The PDK used here is IHP SG13G2 with a modified .lib file: the timing, capacitance and power values were changed, while the .lef, .gds and wire RC files are unchanged. All results below are for the modified .lib, and differ from what the original PDK gives.

<file path="src/rtl/mem_responder.sv">
// mem_responder - single-word memory responder with wait states and a preload port.
// Optional MMIO switch/LED decode is enabled by defining MEM_MMIO_EN.
module mem_responder #(
  parameter int unsigned DATA_W      = 16,
  parameter int unsigned ADDR_W      = 8,
  parameter int unsigned WAIT_CYCLES = 1,
  parameter int unsigned SW_ADDR     = 'h40,
  parameter int unsigned LED_ADDR    = 'h41
) (
  input  logic              clk,
  input  logic              reset,
  input  logic [1:0]        mem_cmd,
  input  logic [ADDR_W-1:0] mem_addr,
  input  logic [DATA_W-1:0] write_data,
  output logic [DATA_W-1:0] read_data,
  output logic              mem_ready,
  output logic              busy,
  input  logic              load_en,
  input  logic [ADDR_W-1:0] load_addr,
  input  logic [DATA_W-1:0] load_data,
  input  logic [7:0]        sw_in,
  output logic [7:0]        led_out
);

  localparam int unsigned DEPTH = 1 << ADDR_W;
  localparam logic [3:0] WAIT_INIT = 4'(WAIT_CYCLES);

  typedef enum logic [1:0] {S_IDLE, S_WAIT, S_RESP} state_t;

  state_t            state_q, state_d;
  logic [3:0]        cnt_q, cnt_d;
  logic              wr_q, wr_d;
  logic [ADDR_W-1:0] addr_q, addr_d;
  logic [DATA_W-1:0] wdata_q, wdata_d;
  logic [DATA_W-1:0] read_data_q, read_data_d;
  logic              ready_q, ready_d;
  logic [7:0]        led_q, led_d;

  logic [DATA_W-1:0] mem_q [DEPTH];
  logic              mem_we;
  logic [ADDR_W-1:0] mem_waddr;
  logic [DATA_W-1:0] mem_wdata;

  logic              cmd_valid;
  logic              resp_go;
  logic              resp_wr;
  logic [ADDR_W-1:0] resp_addr;
  logic [DATA_W-1:0] resp_data;

  assign cmd_valid = (mem_cmd == 2'b01) || (mem_cmd == 2'b10);

  always_comb begin
    state_d     = state_q;
    cnt_d       = cnt_q;
    wr_d        = wr_q;
    addr_d      = addr_q;
    wdata_d     = wdata_q;
    read_data_d = read_data_q;
    ready_d     = 1'b0;
    led_d       = led_q;
    mem_we      = 1'b0;
    mem_waddr   = load_addr;
    mem_wdata   = load_data;
    resp_go     = 1'b0;
    resp_wr     = wr_q;
    resp_addr   = addr_q;
    resp_data   = wdata_q;

    case (state_q)
      S_IDLE: begin
        if (load_en) begin
          mem_we = 1'b1;
        end else if (cmd_valid && reset) begin
          wr_d    = mem_cmd[1];
          addr_d  = mem_addr;
          wdata_d = write_data;
          // With no wait states the response is taken straight from the request.
          if (WAIT_CYCLES == 0) begin
            resp_go   = 1'b1;
            resp_wr   = mem_cmd[1];
            resp_addr = mem_addr;
            resp_data = write_data;
          end else begin
            state_d = S_WAIT;
            cnt_d   = WAIT_INIT;
          end
        end
      end
      S_WAIT: begin
        cnt_d = cnt_q - 4'd1;
        if (cnt_q <= 4'd1) resp_go = 1'b1;
      end
      S_RESP:  state_d = S_IDLE;
      default: state_d = S_IDLE;
    endcase

    if (resp_go) begin
      state_d = S_RESP;
      ready_d = 1'b1;
      cnt_d   = 4'd0;
      if (resp_wr) begin
`ifdef MEM_MMIO_EN
        if (resp_addr == ADDR_W'(LED_ADDR)) begin
          led_d = resp_data[7:0];
        end else begin
          mem_we    = 1'b1;
          mem_waddr = resp_addr;
          mem_wdata = resp_data;
        end
`else
        mem_we    = 1'b1;
        mem_waddr = resp_addr;
        mem_wdata = resp_data;
`endif
      end else begin
`ifdef MEM_MMIO_EN
        if (resp_addr == ADDR_W'(SW_ADDR)) read_data_d = {{(DATA_W-8){1'b0}}, sw_in};
        else                               read_data_d = mem_q[resp_addr];
`else
        read_data_d = mem_q[resp_addr];
`endif
      end
    end
  end

  always_ff @(posedge clk or negedge reset) begin
    if (!reset) begin
      state_q     <= S_IDLE;
      cnt_q       <= 4'd0;
      wr_q        <= 1'b0;
      addr_q      <= '0;
      wdata_q     <= '0;
      read_data_q <= '0;
      ready_q     <= 1'b0;
      led_q       <= 8'd0;
    end else begin
      state_q     <= state_d;
      cnt_q       <= cnt_d;
      wr_q        <= wr_d;
      addr_q      <= addr_d;
      wdata_q     <= wdata_d;
      read_data_q <= read_data_d;
      ready_q     <= ready_d;
      led_q       <= led_d;
    end
  end

  // Array contents survive reset, so this port has no reset term.
  always_ff @(posedge clk) begin
    if (mem_we) mem_q[mem_waddr] <= mem_wdata;
  end

  assign read_data = read_data_q;
  assign mem_ready = ready_q;
  assign busy      = (state_q != S_IDLE);

`ifdef MEM_MMIO_EN
  assign led_out = led_q;
`else
  logic unused_mmio;
  assign unused_mmio = ^{sw_in, led_q, SW_ADDR[0], LED_ADDR[0]};
  assign led_out     = 8'd0;
`endif

endmodule

</file>
<file path="config.mk">
export PLATFORM = ihp-sg13g2
export DESIGN_NAME = mem_responder
export DESIGN_NICKNAME = d
export VERILOG_FILES = /design/src/rtl/mem_responder.sv
export SDC_FILE = /design/constraint.sdc
export NUM_CORES = 2
export LEC_CHECK = 0
export ABC_CLOCK_PERIOD_IN_PS = 3650
export BUFFER_PORTS_ARGS = -buffer_cell sg13g2_buf_2
export CAP_MARGIN = 15
export CELL_PAD_IN_SITES_DETAIL_PLACEMENT = 0
export CELL_PAD_IN_SITES_GLOBAL_PLACEMENT = 1
export CORE_MARGIN = 18
export CORE_UTILIZATION = 40
export CTS_CLUSTER_DIAMETER = 120
export DETAILED_ROUTE_END_ITERATION = 10
export GPL_ROUTABILITY_DRIVEN = 0
export LIB_FILES = /design/modified/sg13g2_stdcell_typ_1p20V_25C.lib
export PLACE_DENSITY_LB_ADDON = 0.1
export SLEW_MARGIN = 20
export SYNTH_ARGS = -nofsm -noshare
export SYNTH_HDL_FRONTEND = slang
export SYNTH_SLANG_ARGS = --single-unit
</file>
<file path="constraint.sdc">
create_clock -name clk -period 3.65 [get_ports clk]
set_clock_uncertainty 0.1 [all_clocks]
set_input_delay 0.365 -clock clk [delete_from_list [all_inputs] [get_ports clk]]
set_output_delay 0.365 -clock clk [all_outputs]
set_load 0.005 [all_outputs]
</file>
<file path="ihp-sg13g2_excerpts/config.mk">
# Some lines of ihp-sg13g2/config.mk
# The design's config.mk overrides what is set with ?=.
export DONT_USE_CELLS += \
sg13g2_lgcp_1 \
sg13g2_sighold \
sg13g2_slgcp_1 \
sg13g2_dfrbp_2
export IO_PLACER_V ?= Metal2
export IO_PLACER_H ?= Metal3
export CORE_MARGIN ?= 17.5
export PLACE_DENSITY ?= 0.65
export MIN_ROUTING_LAYER    ?= Metal2
export MAX_ROUTING_LAYER    ?= Metal5
</file>
<file path="ihp-sg13g2_excerpts/tech.lef">
# Some lines of ihp-sg13g2/lef/sg13g2_tech.lef
LAYER Metal2
  TYPE ROUTING ;
  DIRECTION VERTICAL ;
  PITCH 0.48 ;
  WIDTH 0.20 ;
END Metal2
LAYER Metal3
  TYPE ROUTING ;
  DIRECTION HORIZONTAL ;
  PITCH 0.42 ;
  WIDTH 0.20 ;
END Metal3
LAYER Metal4
  TYPE ROUTING ;
  DIRECTION VERTICAL ;
  PITCH 0.48 ;
  WIDTH 0.20 ;
END Metal4
LAYER Metal5
  TYPE ROUTING ;
  DIRECTION HORIZONTAL ;
  PITCH 0.42 ;
  WIDTH 0.20 ;
END Metal5
# Some lines of ihp-sg13g2/lef/sg13g2_stdcell.lef
SITE CoreSite
  CLASS CORE ;
  SIZE 0.48 BY 3.78 ;
END CoreSite
</file>
<file path="ihp-sg13g2_excerpts/setRC.tcl">
# Some lines of ihp-sg13g2/setRC.tcl
# Resistance in kohm and capacitance in pF, per um of wire. Final timing uses extracted values instead.
set_layer_rc -layer Metal2 -resistance 2.53519E-03 -capacitance 1.69121E-04
set_layer_rc -layer Metal3 -resistance 1.54329E-03 -capacitance 1.82832E-04
set_layer_rc -layer Metal4 -resistance 6.31424E-04 -capacitance 1.66454E-04
set_layer_rc -layer Metal5 -resistance 6.84051E-04 -capacitance 8.57431E-05
set_wire_rc -signal -resistance 2.07259E-03 -capacitance 1.73072E-04
set_wire_rc -clock -resistance 2.48603E-03 -capacitance 1.44812E-04
</file>
<file path="ihp-sg13g2_excerpts/modified/cells.lib">
/* modified .lib (not the original values) */
/* An excerpt, not the whole library; the values are the modified ones that the flow read. Cells:
   for some kinds of gate, the type with the most instances after synthesis. Some cells of the worst
   setup path after synthesis are included. Delay tables are given for some arcs of that path, cut
   to the rows and columns near its slews and loads. Where several tables fit an arc's edges, the
   slowest sets its delay; tables that set no delay on this path are left out. The other tables are
   samples, cut to their first index points. Everything else is left out. */
/* /design/modified/sg13g2_stdcell_typ_1p20V_25C.lib (modified) */
library (sg13g2_stdcell_typ_1p20V_25C) {
  delay_model : table_lookup;
  capacitive_load_unit (1,pf);
  leakage_power_unit : "1pW";
  time_unit : "1ns";
  voltage_unit : "1V";
  nom_voltage : 1.2;
  power_lut_template (POWER_7x7ds1) {
    variable_1 : input_transition_time;
    variable_2 : total_output_net_capacitance;
  }
  lu_table_template (TIMING_DELAY_7x7ds1) {
    variable_1 : input_net_transition;
    variable_2 : total_output_net_capacitance;
  }
  power_lut_template (passive_POWER_7x1ds1) {
    variable_1 : input_transition_time;
  }
  cell (sg13g2_a21oi_1) {
    area : 9.072;
    cell_leakage_power : 115.622;
    pin (Y) {
      direction : "output";
      function : "!((A1*A2)+B1)";
    }
    pin (A1) {
      direction : "input";
      capacitance : 0.0036167;
    }
    pin (A2) {
      direction : "input";
      capacitance : 0.00365939;
    }
    pin (B1) {
      direction : "input";
      capacitance : 0.00345395;
    }
  }
  cell (sg13g2_a221oi_1) {
    area : 14.5152;
    pin (Y) {
      direction : "output";
      function : "!((A1*A2)+(B1*B2)+C1)";
      timing () {
        related_pin : "B1";
        timing_sense : negative_unate;
        timing_type : combinational;
        when : "(A1 * !A2 * B2 * !C1)";
        cell_rise (TIMING_DELAY_7x7ds1) {
          index_1 ("0.0186, 0.0966");
          index_2 ("0.001, 0.0234");
          values ( \
            "0.100207, 0.311044", \
            "0.12821, 0.342248" \
          );
        }
      }
    }
    pin (A1) {
      direction : "input";
      capacitance : 0.00355986;
    }
    pin (A2) {
      direction : "input";
      capacitance : 0.00360296;
    }
    pin (B1) {
      direction : "input";
      capacitance : 0.00350944;
    }
    pin (B2) {
      direction : "input";
      capacitance : 0.00362471;
    }
    pin (C1) {
      direction : "input";
      capacitance : 0.00342708;
    }
  }
  cell (sg13g2_and2_1) {
    area : 9.072;
    cell_leakage_power : 144.491;
    pin (X) {
      direction : "output";
      function : "(A*B)";
      timing () {
        related_pin : "A";
        timing_sense : positive_unate;
        timing_type : combinational;
        cell_rise (TIMING_DELAY_7x7ds1) {
          index_1 ("0.0186, 0.0966, 0.174");
          index_2 ("0.001, 0.0234, 0.039");
          values ( \
            "0.0941424, 0.191816, 0.253875", \
            "0.139852, 0.238908, 0.300858", \
            "0.169848, 0.270077, 0.332348" \
          );
        }
      }
    }
    pin (A) {
      direction : "input";
      capacitance : 0.00264426;
    }
    pin (B) {
      direction : "input";
      capacitance : 0.00263756;
    }
  }
  cell (sg13g2_buf_4) {
    area : 14.5152;
    pin (X) {
      direction : "output";
      function : "A";
      timing () {
        related_pin : "A";
        timing_sense : positive_unate;
        timing_type : combinational;
        cell_rise (TIMING_DELAY_7x7ds1) {
          index_1 ("0.0186, 0.0966, 0.174");
          index_2 ("0.001, 0.0936, 0.156");
          values ( \
            "0.0970819, 0.200667, 0.260977", \
            "0.15421, 0.259415, 0.319411", \
            "0.194635, 0.303228, 0.362992" \
          );
        }
      }
    }
    pin (A) {
      direction : "input";
      capacitance : 0.00507195;
    }
  }
  cell (sg13g2_buf_8) {
    area : 23.5872;
    cell_leakage_power : 671.909;
    pin (X) {
      direction : "output";
      function : "A";
    }
    pin (A) {
      direction : "input";
      capacitance : 0.0117351;
    }
  }
  cell (sg13g2_dfrbpq_1) {
    area : 48.9888;
    cell_leakage_power : 362.466;
    pin (Q) {
      direction : "output";
      function : "IQ";
      timing () {
        related_pin : "CLK";
        timing_sense : non_unate;
        timing_type : rising_edge;
        cell_rise (TIMING_DELAY_7x7ds1) {
          index_1 ("0.0186, 0.0966, 0.174");
          index_2 ("0.001, 0.0234, 0.039");
          values ( \
            "0.24072, 0.341196, 0.407903", \
            "0.29858, 0.399941, 0.466826", \
            "0.33811, 0.439285, 0.506153" \
          );
        }
      }
    }
    pin (CLK) {
      direction : "input";
      capacitance : 0.00282507;
      internal_power () {
        rise_power (passive_POWER_7x1ds1) {
          index_1 ("0.0186, 0.0966, 0.174");
          values ( \
            "0.00729089, 0.00703593, 0.00705335" \
          );
        }
      }
    }
    pin (D) {
      direction : "input";
      capacitance : 0.00144801;
    }
    pin (RESET_B) {
      direction : "input";
      capacitance : 0.00518839;
    }
    ff (IQ,IQN) {
      clear : "RESET_B'";
      clocked_on : "CLK";
      next_state : "D";
    }
  }
  cell (sg13g2_inv_1) {
    area : 5.4432;
    cell_leakage_power : 79.384;
    pin (Y) {
      direction : "output";
      function : "!(A)";
      timing () {
        related_pin : "A";
        timing_sense : negative_unate;
        timing_type : combinational;
        cell_rise (TIMING_DELAY_7x7ds1) {
          index_1 ("0.0186, 0.0966, 0.174");
          index_2 ("0.001, 0.0234, 0.039");
          values ( \
            "0.0232381, 0.0959335, 0.144795", \
            "0.0450117, 0.143938, 0.194746", \
            "0.055889, 0.181964, 0.238698" \
          );
        }
      }
    }
    pin (A) {
      direction : "input";
      capacitance : 0.00395708;
    }
  }
  cell (sg13g2_mux4_1) {
    area : 38.1024;
    cell_leakage_power : 385.929;
    pin (X) {
      direction : "output";
      function : "(A0*(!S0*!S1))+(A1*(S0*!S1))+(A2*(!S0*S1))+(A3*(S0*S1))";
      timing () {
        related_pin : "A3";
        timing_sense : positive_unate;
        timing_type : combinational;
        cell_fall (TIMING_DELAY_7x7ds1) {
          index_1 ("0.0186, 0.0966");
          index_2 ("0.001, 0.0234");
          values ( \
            "0.262618, 0.386464", \
            "0.309409, 0.433039" \
          );
        }
      }
      timing () {
        related_pin : "S0";
        timing_sense : negative_unate;
        timing_type : combinational;
        when : "(A2 * !A3 * S1)";
        cell_fall (TIMING_DELAY_7x7ds1) {
          index_1 ("0.0966, 0.174");
          index_2 ("0.001, 0.0234");
          values ( \
            "0.358675, 0.482303", \
            "0.397318, 0.520812" \
          );
        }
      }
      internal_power () {
        related_pin : "S1";
        rise_power (POWER_7x7ds1) {
          index_1 ("0.0186, 0.0966, 0.174");
          index_2 ("0.001, 0.0234, 0.039");
          values ( \
            "0.00438752, 0.00456405, 0.00459101", \
            "0.00456062, 0.00477444, 0.00478848", \
            "0.00472107, 0.00488279, 0.00492527" \
          );
        }
      }
    }
    pin (A0) {
      direction : "input";
      capacitance : 0.00306064;
    }
    pin (A1) {
      direction : "input";
      capacitance : 0.00303571;
    }
    pin (A2) {
      direction : "input";
      capacitance : 0.00305916;
    }
    pin (A3) {
      direction : "input";
      capacitance : 0.00312709;
    }
    pin (S0) {
      direction : "input";
      capacitance : 0.00907366;
    }
    pin (S1) {
      direction : "input";
      capacitance : 0.00551985;
    }
  }
  cell (sg13g2_nand2_1) {
    area : 7.2576;
    cell_leakage_power : 77.9958;
    pin (Y) {
      direction : "output";
      function : "!(A*B)";
      timing () {
        related_pin : "A";
        timing_sense : negative_unate;
        timing_type : combinational;
        cell_rise (TIMING_DELAY_7x7ds1) {
          index_1 ("0.0186, 0.0966, 0.174");
          index_2 ("0.001, 0.0234");
          values ( \
            "0.0313508, 0.119867", \
            "0.0603137, 0.178728", \
            "0.0747674, 0.225365" \
          );
        }
      }
    }
    pin (A) {
      direction : "input";
      capacitance : 0.00317452;
    }
    pin (B) {
      direction : "input";
      capacitance : 0.00327593;
    }
  }
  cell (sg13g2_nor2_1) {
    area : 7.2576;
    cell_leakage_power : 72.1434;
    pin (Y) {
      direction : "output";
      function : "!(A+B)";
      timing () {
        related_pin : "A";
        timing_sense : negative_unate;
        timing_type : combinational;
        cell_rise (TIMING_DELAY_7x7ds1) {
          index_1 ("0.0186, 0.0966, 0.174");
          index_2 ("0.001, 0.0234, 0.039");
          values ( \
            "0.0755062, 0.311251, 0.472853", \
            "0.118099, 0.367272, 0.529418", \
            "0.141242, 0.416153, 0.580367" \
          );
        }
      }
    }
    pin (A) {
      direction : "input";
      capacitance : 0.00425695;
    }
    pin (B) {
      direction : "input";
      capacitance : 0.00408668;
    }
  }
  cell (sg13g2_o21ai_1) {
    area : 9.072;
    cell_leakage_power : 82.316;
    pin (Y) {
      direction : "output";
      function : "!((A1+A2)*B1)";
      timing () {
        related_pin : "A2";
        timing_sense : negative_unate;
        timing_type : combinational;
        cell_fall (TIMING_DELAY_7x7ds1) {
          index_1 ("0.0966, 0.174, 0.3294");
          index_2 ("0.001, 0.0234");
          values ( \
            "0.100731, 0.271673", \
            "0.121187, 0.31822", \
            "0.145386, 0.393176" \
          );
        }
      }
      internal_power () {
        related_pin : "B1";
        rise_power (POWER_7x7ds1) {
          index_1 ("0.0186, 0.0966, 0.174");
          index_2 ("0.001, 0.0234, 0.039");
          values ( \
            "0.00144996, 0.00188966, 0.00188313", \
            "0.00131865, 0.00168758, 0.00172094", \
            "0.0014456, 0.00156373, 0.00168047" \
          );
        }
      }
    }
    pin (A1) {
      direction : "input";
      capacitance : 0.00337155;
    }
    pin (A2) {
      direction : "input";
      capacitance : 0.0033406;
    }
    pin (B1) {
      direction : "input";
      capacitance : 0.00320963;
    }
  }
  cell (sg13g2_or2_1) {
    area : 9.072;
    cell_leakage_power : 129.831;
    pin (X) {
      direction : "output";
      function : "(A+B)";
      timing () {
        related_pin : "A";
        timing_sense : positive_unate;
        timing_type : combinational;
        cell_rise (TIMING_DELAY_7x7ds1) {
          index_1 ("0.0186, 0.0966, 0.174");
          index_2 ("0.001, 0.0234, 0.039");
          values ( \
            "0.0806044, 0.174948, 0.237057", \
            "0.133748, 0.22884, 0.291025", \
            "0.168021, 0.264356, 0.326482" \
          );
        }
      }
    }
    pin (A) {
      direction : "input";
      capacitance : 0.00306125;
    }
    pin (B) {
      direction : "input";
      capacitance : 0.00284843;
    }
  }
  cell (sg13g2_tiehi) {
    area : 7.2576;
    cell_leakage_power : 50.5175;
    pin (L_HI) {
      direction : "output";
      function : "1";
    }
  }
  cell (sg13g2_xor2_1) {
    area : 14.5152;
    cell_leakage_power : 125.676;
    pin (X) {
      direction : "output";
      function : "(A^B)";
      timing () {
        related_pin : "A";
        timing_sense : non_unate;
        timing_type : combinational;
        cell_rise (TIMING_DELAY_7x7ds1) {
          index_1 ("0.0186, 0.0966");
          index_2 ("0.001, 0.0234, 0.039");
          values ( \
            "0.0616625, 0.2002, 0.295085", \
            "0.0917066, 0.234955, 0.330148" \
          );
        }
      }
    }
    pin (A) {
      direction : "input";
      capacitance : 0.00810083;
    }
    pin (B) {
      direction : "input";
      capacitance : 0.00724121;
    }
  }
}
</file>
Results with the modified .lib:
=== The excerpt's cells in the synthesized netlist ===
{| class="wikitable"
|+ Cells by type
! library cell !! number !! total area (sq um)
|-
| o21ai_1 || 4262 || 38664.9
|-
| dfrbpq_1 || 4144 || 203009.6
|-
| nand2_1 || 4104 || 29785.2
|-
| mux4_1 || 970 || 36959.3
|-
| buf_8 || 637 || 15025.0
|-
| buf_4 || 469 || 6807.6
|-
| a21oi_1 || 302 || 2739.7
|-
| nor2_1 || 239 || 1734.6
|-
| a221oi_1 || 125 || 1814.4
|-
| and2_1 || 69 || 626.0
|-
| inv_1 || 35 || 190.5
|-
| or2_1 || 24 || 217.7
|-
| xor2_1 || 1 || 14.5
|-
| tiehi || 1 || 7.3
|-
| other types (24) || 2145 || 28053.0
|-
| total || 17527 || 365649.3
|}

=== Worst setup path after synthesis, arc by arc ===
No wires, ideal clock.

* Path type: register -> register
* Clock arrival at the launching flip-flop: 0.0000 ns

{| class="wikitable"
|+ Arc by arc
! library cell !! pins !! transitions !! slew at the input (ns) !! fanout !! load capacitance (pF) !! cell delay (ns) !! output arrival (ns)
|-
| dfrbpq_1 || CLK -> Q || rise -> rise || 0.0000 || 1 || 0.0053 || 0.2461 || 0.2461
|-
| buf_4 || A -> X || rise -> rise || 0.0518 || 9 || 0.0432 || 0.1689 || 0.4150
|-
| buf_4 || A -> X || rise -> rise || 0.0823 || 10 || 0.0662 || 0.2176 || 0.6325
|-
| buf_4 || A -> X || rise -> rise || 0.1124 || 10 || 0.0612 || 0.2313 || 0.8639
|-
| buf_4 || A -> X || rise -> rise || 0.1073 || 10 || 0.1026 || 0.2741 || 1.1380
|-
| buf_4 || A -> X || rise -> rise || 0.1598 || 10 || 0.0908 || 0.2919 || 1.4299
|-
| buf_4 || A -> X || rise -> rise || 0.1455 || 10 || 0.0756 || 0.2662 || 1.6961
|-
| mux4_1 || S0 -> X || rise -> fall || 0.1265 || 1 || 0.0031 || 0.3851 || 2.0812
|-
| mux4_1 || A3 -> X || fall -> fall || 0.0605 || 1 || 0.0035 || 0.3017 || 2.3829
|-
| a221oi_1 || B1 -> Y || fall -> rise || 0.0628 || 1 || 0.0035 || 0.1401 || 2.5230
|-
| o21ai_1 || A2 -> Y || rise -> fall || 0.1259 || 1 || 0.0015 || 0.1122 || 2.6351
|}

* Arrival: 2.6351 ns
* Data required time: 3.3418 ns
* Path slack: 0.7067 ns

Results with the modified .lib:
==> metrics.yaml <==
status:
  status: "complete, but fails checks"
  failed_checks: "fanout limit, setup timing"
setup_path:
  rr_endpoint: "read_data[8]"
  worstPathRequired_ps: 4280
  crit_chain: "buf_8 > buf_2 > buf_2 > a221oi_1 > o21ai_1 > nand3_1 > o21ai_1 > buf_4 > o21ai_1 > buf_4 > nor4_2 > buf_2 > or4_1"
  critical_path.top_delay_family: "buffers and inverters"
  crit_path_max_incr_delay_ps: 700
  cp-end-kind: "flip-flop"
  regToRegSetupSlack_ps: -880
  worst_ep_arrival_time_ps: 5150
  critical_path.slowest_cell: "o21ai_1"
  criticalPathCategory: "flip-flop to flip-flop"
  startpoint_type: "flip-flop"
  worstRegToRegCells: 13
  critPathBufInv: 6
  r2r-start: "addr_q[4]"
  worst-path-max-fanout: 8
logic_synthesis:
  synthFlopType: "dfrbpq_1"
  synth_area_sq_mm: 0.366
  synth_top_area_share_pct: 55.5
  synth_cell_types: 38
  synth_area_leaders: "dfrbpq_1, o21ai_1, mux4_1"
  yosysWarnings: 1
  avgSynthCellArea_sq_um: 20.9
  yosysSeqAreaShare_pct: 55.5
  syn_inst: 17527
  synth-seq-cells: 4144
  synth_top_cell_by_area: "dfrbpq_1"
placed_design:
  port_buffers: 70
  dp_hpwl_microns: 799000
  placed_cell_area_sq_mm: 0.417
clock_tree:
  root_buffer: "buf_16"
  cts_num_sinks: 4144
  cts.path.max_buffers: 5
  clock_latency_ps: 930
  cts_max_level: 7
  cts_tree: "built"
  cts_buffers: 716
  clk_pin_slew_ps: 40
layout:
  area_growth_pct: 26.9
  fin_util_pct: 51.0
  final_cell_mix: "o21ai_1, dfrbpq_1, tiehi"
  fill_cells: 49388
  layout_commonest_cell: "o21ai_1"
  fin_area_sq_mm: 0.464
  drive_above_1_share_pct: 17.9
  nets: 24841
detailed_routing:
  wirelength_microns: 1010000
  initialDrtViolationCount: 9086
  drc_errors: 0
  dr.pass1.iters: 5
  num_vias: 149757
  routedWlPerCell_microns: 40.7
  drtAntennaViolNets: 0
  vias_per_cell: 6.04
power:
  fin_total_pwr_w: 0.0992
  ir_drop_v: 0.0217
  p_leak_nw: 27300
  powerDensity_mw_per_mm2: 214
global_route:
  antenna_found_initial: 44
  grt_start_max_net_pins: 17
  grt.overflow.total: 0
  grt_pass1_wl_microns: 1370000
  first_global_vias: 150048
  grt_use_total_pct: 12.8
sta:
  fin_ws_ps: -877
  setup_viol: 641
  rsz0062_at_grt: "yes"
  finalMaxSlewViolations: 0
  drv_fanout: 5
  report.final.hold_viol_count: 0
  timing.slew.headroom_pct: 56.5
  period_needed_ps: 4530
  period_share_pct: 124
  fmax_mhz: 221
  tightest_slew_ps: 1090
hold_path:
  hold_end: "addr_q[1]"
  hp-start: "mem_addr[1]"
  min_path_type: "input pin to flip-flop"
  hold_depth: 3
floorplanning:
  core_area_sq_mm: 0.910
  dieArea_sq_mm: 0.984
  core.rowCount: 252
  taps: 0
  die_h_microns: 992
  boundaryPins: 87
  start_util_pct: 40.2
  die_w_microns: 992
run:
  max_cap_violations: 0
## how the worst max path moves through the flow
stage                          from            end  slack (ps)  cells past startpoint
final                     addr_q[4]   read_data[8]        -880                     13
after global routing      addr_q[2]   read_data[8]        -970                     14
after CTS                 addr_q[2]   read_data[8]        -850                     14
after detailed placement  addr_q[2]  read_data[11]       -1670                     13
after global placement    addr_q[0]   read_data[8]       -1460                     14
after floorplan           addr_q[2]   read_data[4]         710                     10
## cell usage after synthesis (17+ instances only)
cell type  instances
nand4_1           28
a21o_1            23
nor4_1            23
nor2_2           119
or2_1             24
mux2_1           181
buf_2            346
buf_16           177
nor2b_1           17
buf_1            408
a221oi_1         125
and2_1            69
a21oi_2           19
buf_4            469
nor2_1           239
buf_8            637
nand3_1          109
nor3_1            71
nand2b_1         249
o21ai_1         4262
nand2_2          191
inv_1             35
mux4_1           970
a22oi_1          129
a21oi_1          302
dfrbpq_1        4144
nand2_1         4104
## layout make-up
class | count | area (sq um) | area share [%]
antenna | 11 | 59.9 | 0.0129
clock buffer | 725 | 32800 | 7.07
clock inverter | 1 | 10.9 | 0.00235
inverter | 35 | 205 | 0.0442
multi-input combinational | 11309 | 127000 | 27.4
sequential | 4144 | 203000 | 43.7
tie | 4104 | 29800 | 6.42
timing repair buffer | 4470 | 70900 | 15.3
## logic make-up after synthesis
kind of cell	share of synthesized area (%)
AOI/OAI and AO/OA	12.4
muxes	11.0
and+or+nand+nor	11.2
other	0.00397
buffers and inverters	9.89
xor gates and xnor gates	0.00397
DFF	55.5
## per-stage QoR
| step | setup TNS (ps) | hold slack [ps] | worst slack [ps] | cells |
|---|---|---|---|---|
| final | -55120 | 311 | -877 | 24799 |
| after floorplan | 0 | 316 | 707 | 21629 |
| after global routing | -1086500 | 19.2 | -969 | 24789 |
| after global placement | -342300 | 336 | -1460 | 23709 |
| after CTS | -102110 | 15.7 | -847 | 24700 |
| after detailed placement | -344490 | 345 | -1670 | 23722 |
## power breakdown
group	total, W	internal, W	switching, W
Clock	0.0342	0.0173	0.0169
Sequential	0.0440	0.0429	0.00116
Combinational	0.0210	0.00790	0.0131
## state kept, by name, summed over array words and instances (netlist names)
register	count
mem_q	4096
mem_ready	1
addr_q	8
resp_data	16
cnt_q	4
state_q	2
read_data	16
resp_wr	1
## worst register-to-register path, stage by stage (launching register included)
cell      delay [ps]
dfrbpq_1         330
buf_8            190
buf_2            230
buf_2            400
a221oi_1         250
o21ai_1          220
nand3_1          170
o21ai_1          700
buf_4            420
o21ai_1          330
buf_4            270
nor4_2           370
buf_2            250
or4_1            120
## per-layer routing
layer   wire length [microns]  global-route usage, %  vias up
Metal5                   2090                 0.0437        -
Metal2                 490000                   28.5    70991
Metal4                  35100                  0.442       66
Metal3                 482000                   22.6     2978
Metal1                      -                      -    75722
## what timing repair did
item	in CTS	in global routing
pin swaps	133	111
resized for setup	810	332
setup buffers	193	101
endpoints found under the hold margin	156	5
endpoints found under the setup margin	3212	4087
hold buffers	68	1
Note: power is estimated with default switching activity, not from simulation.
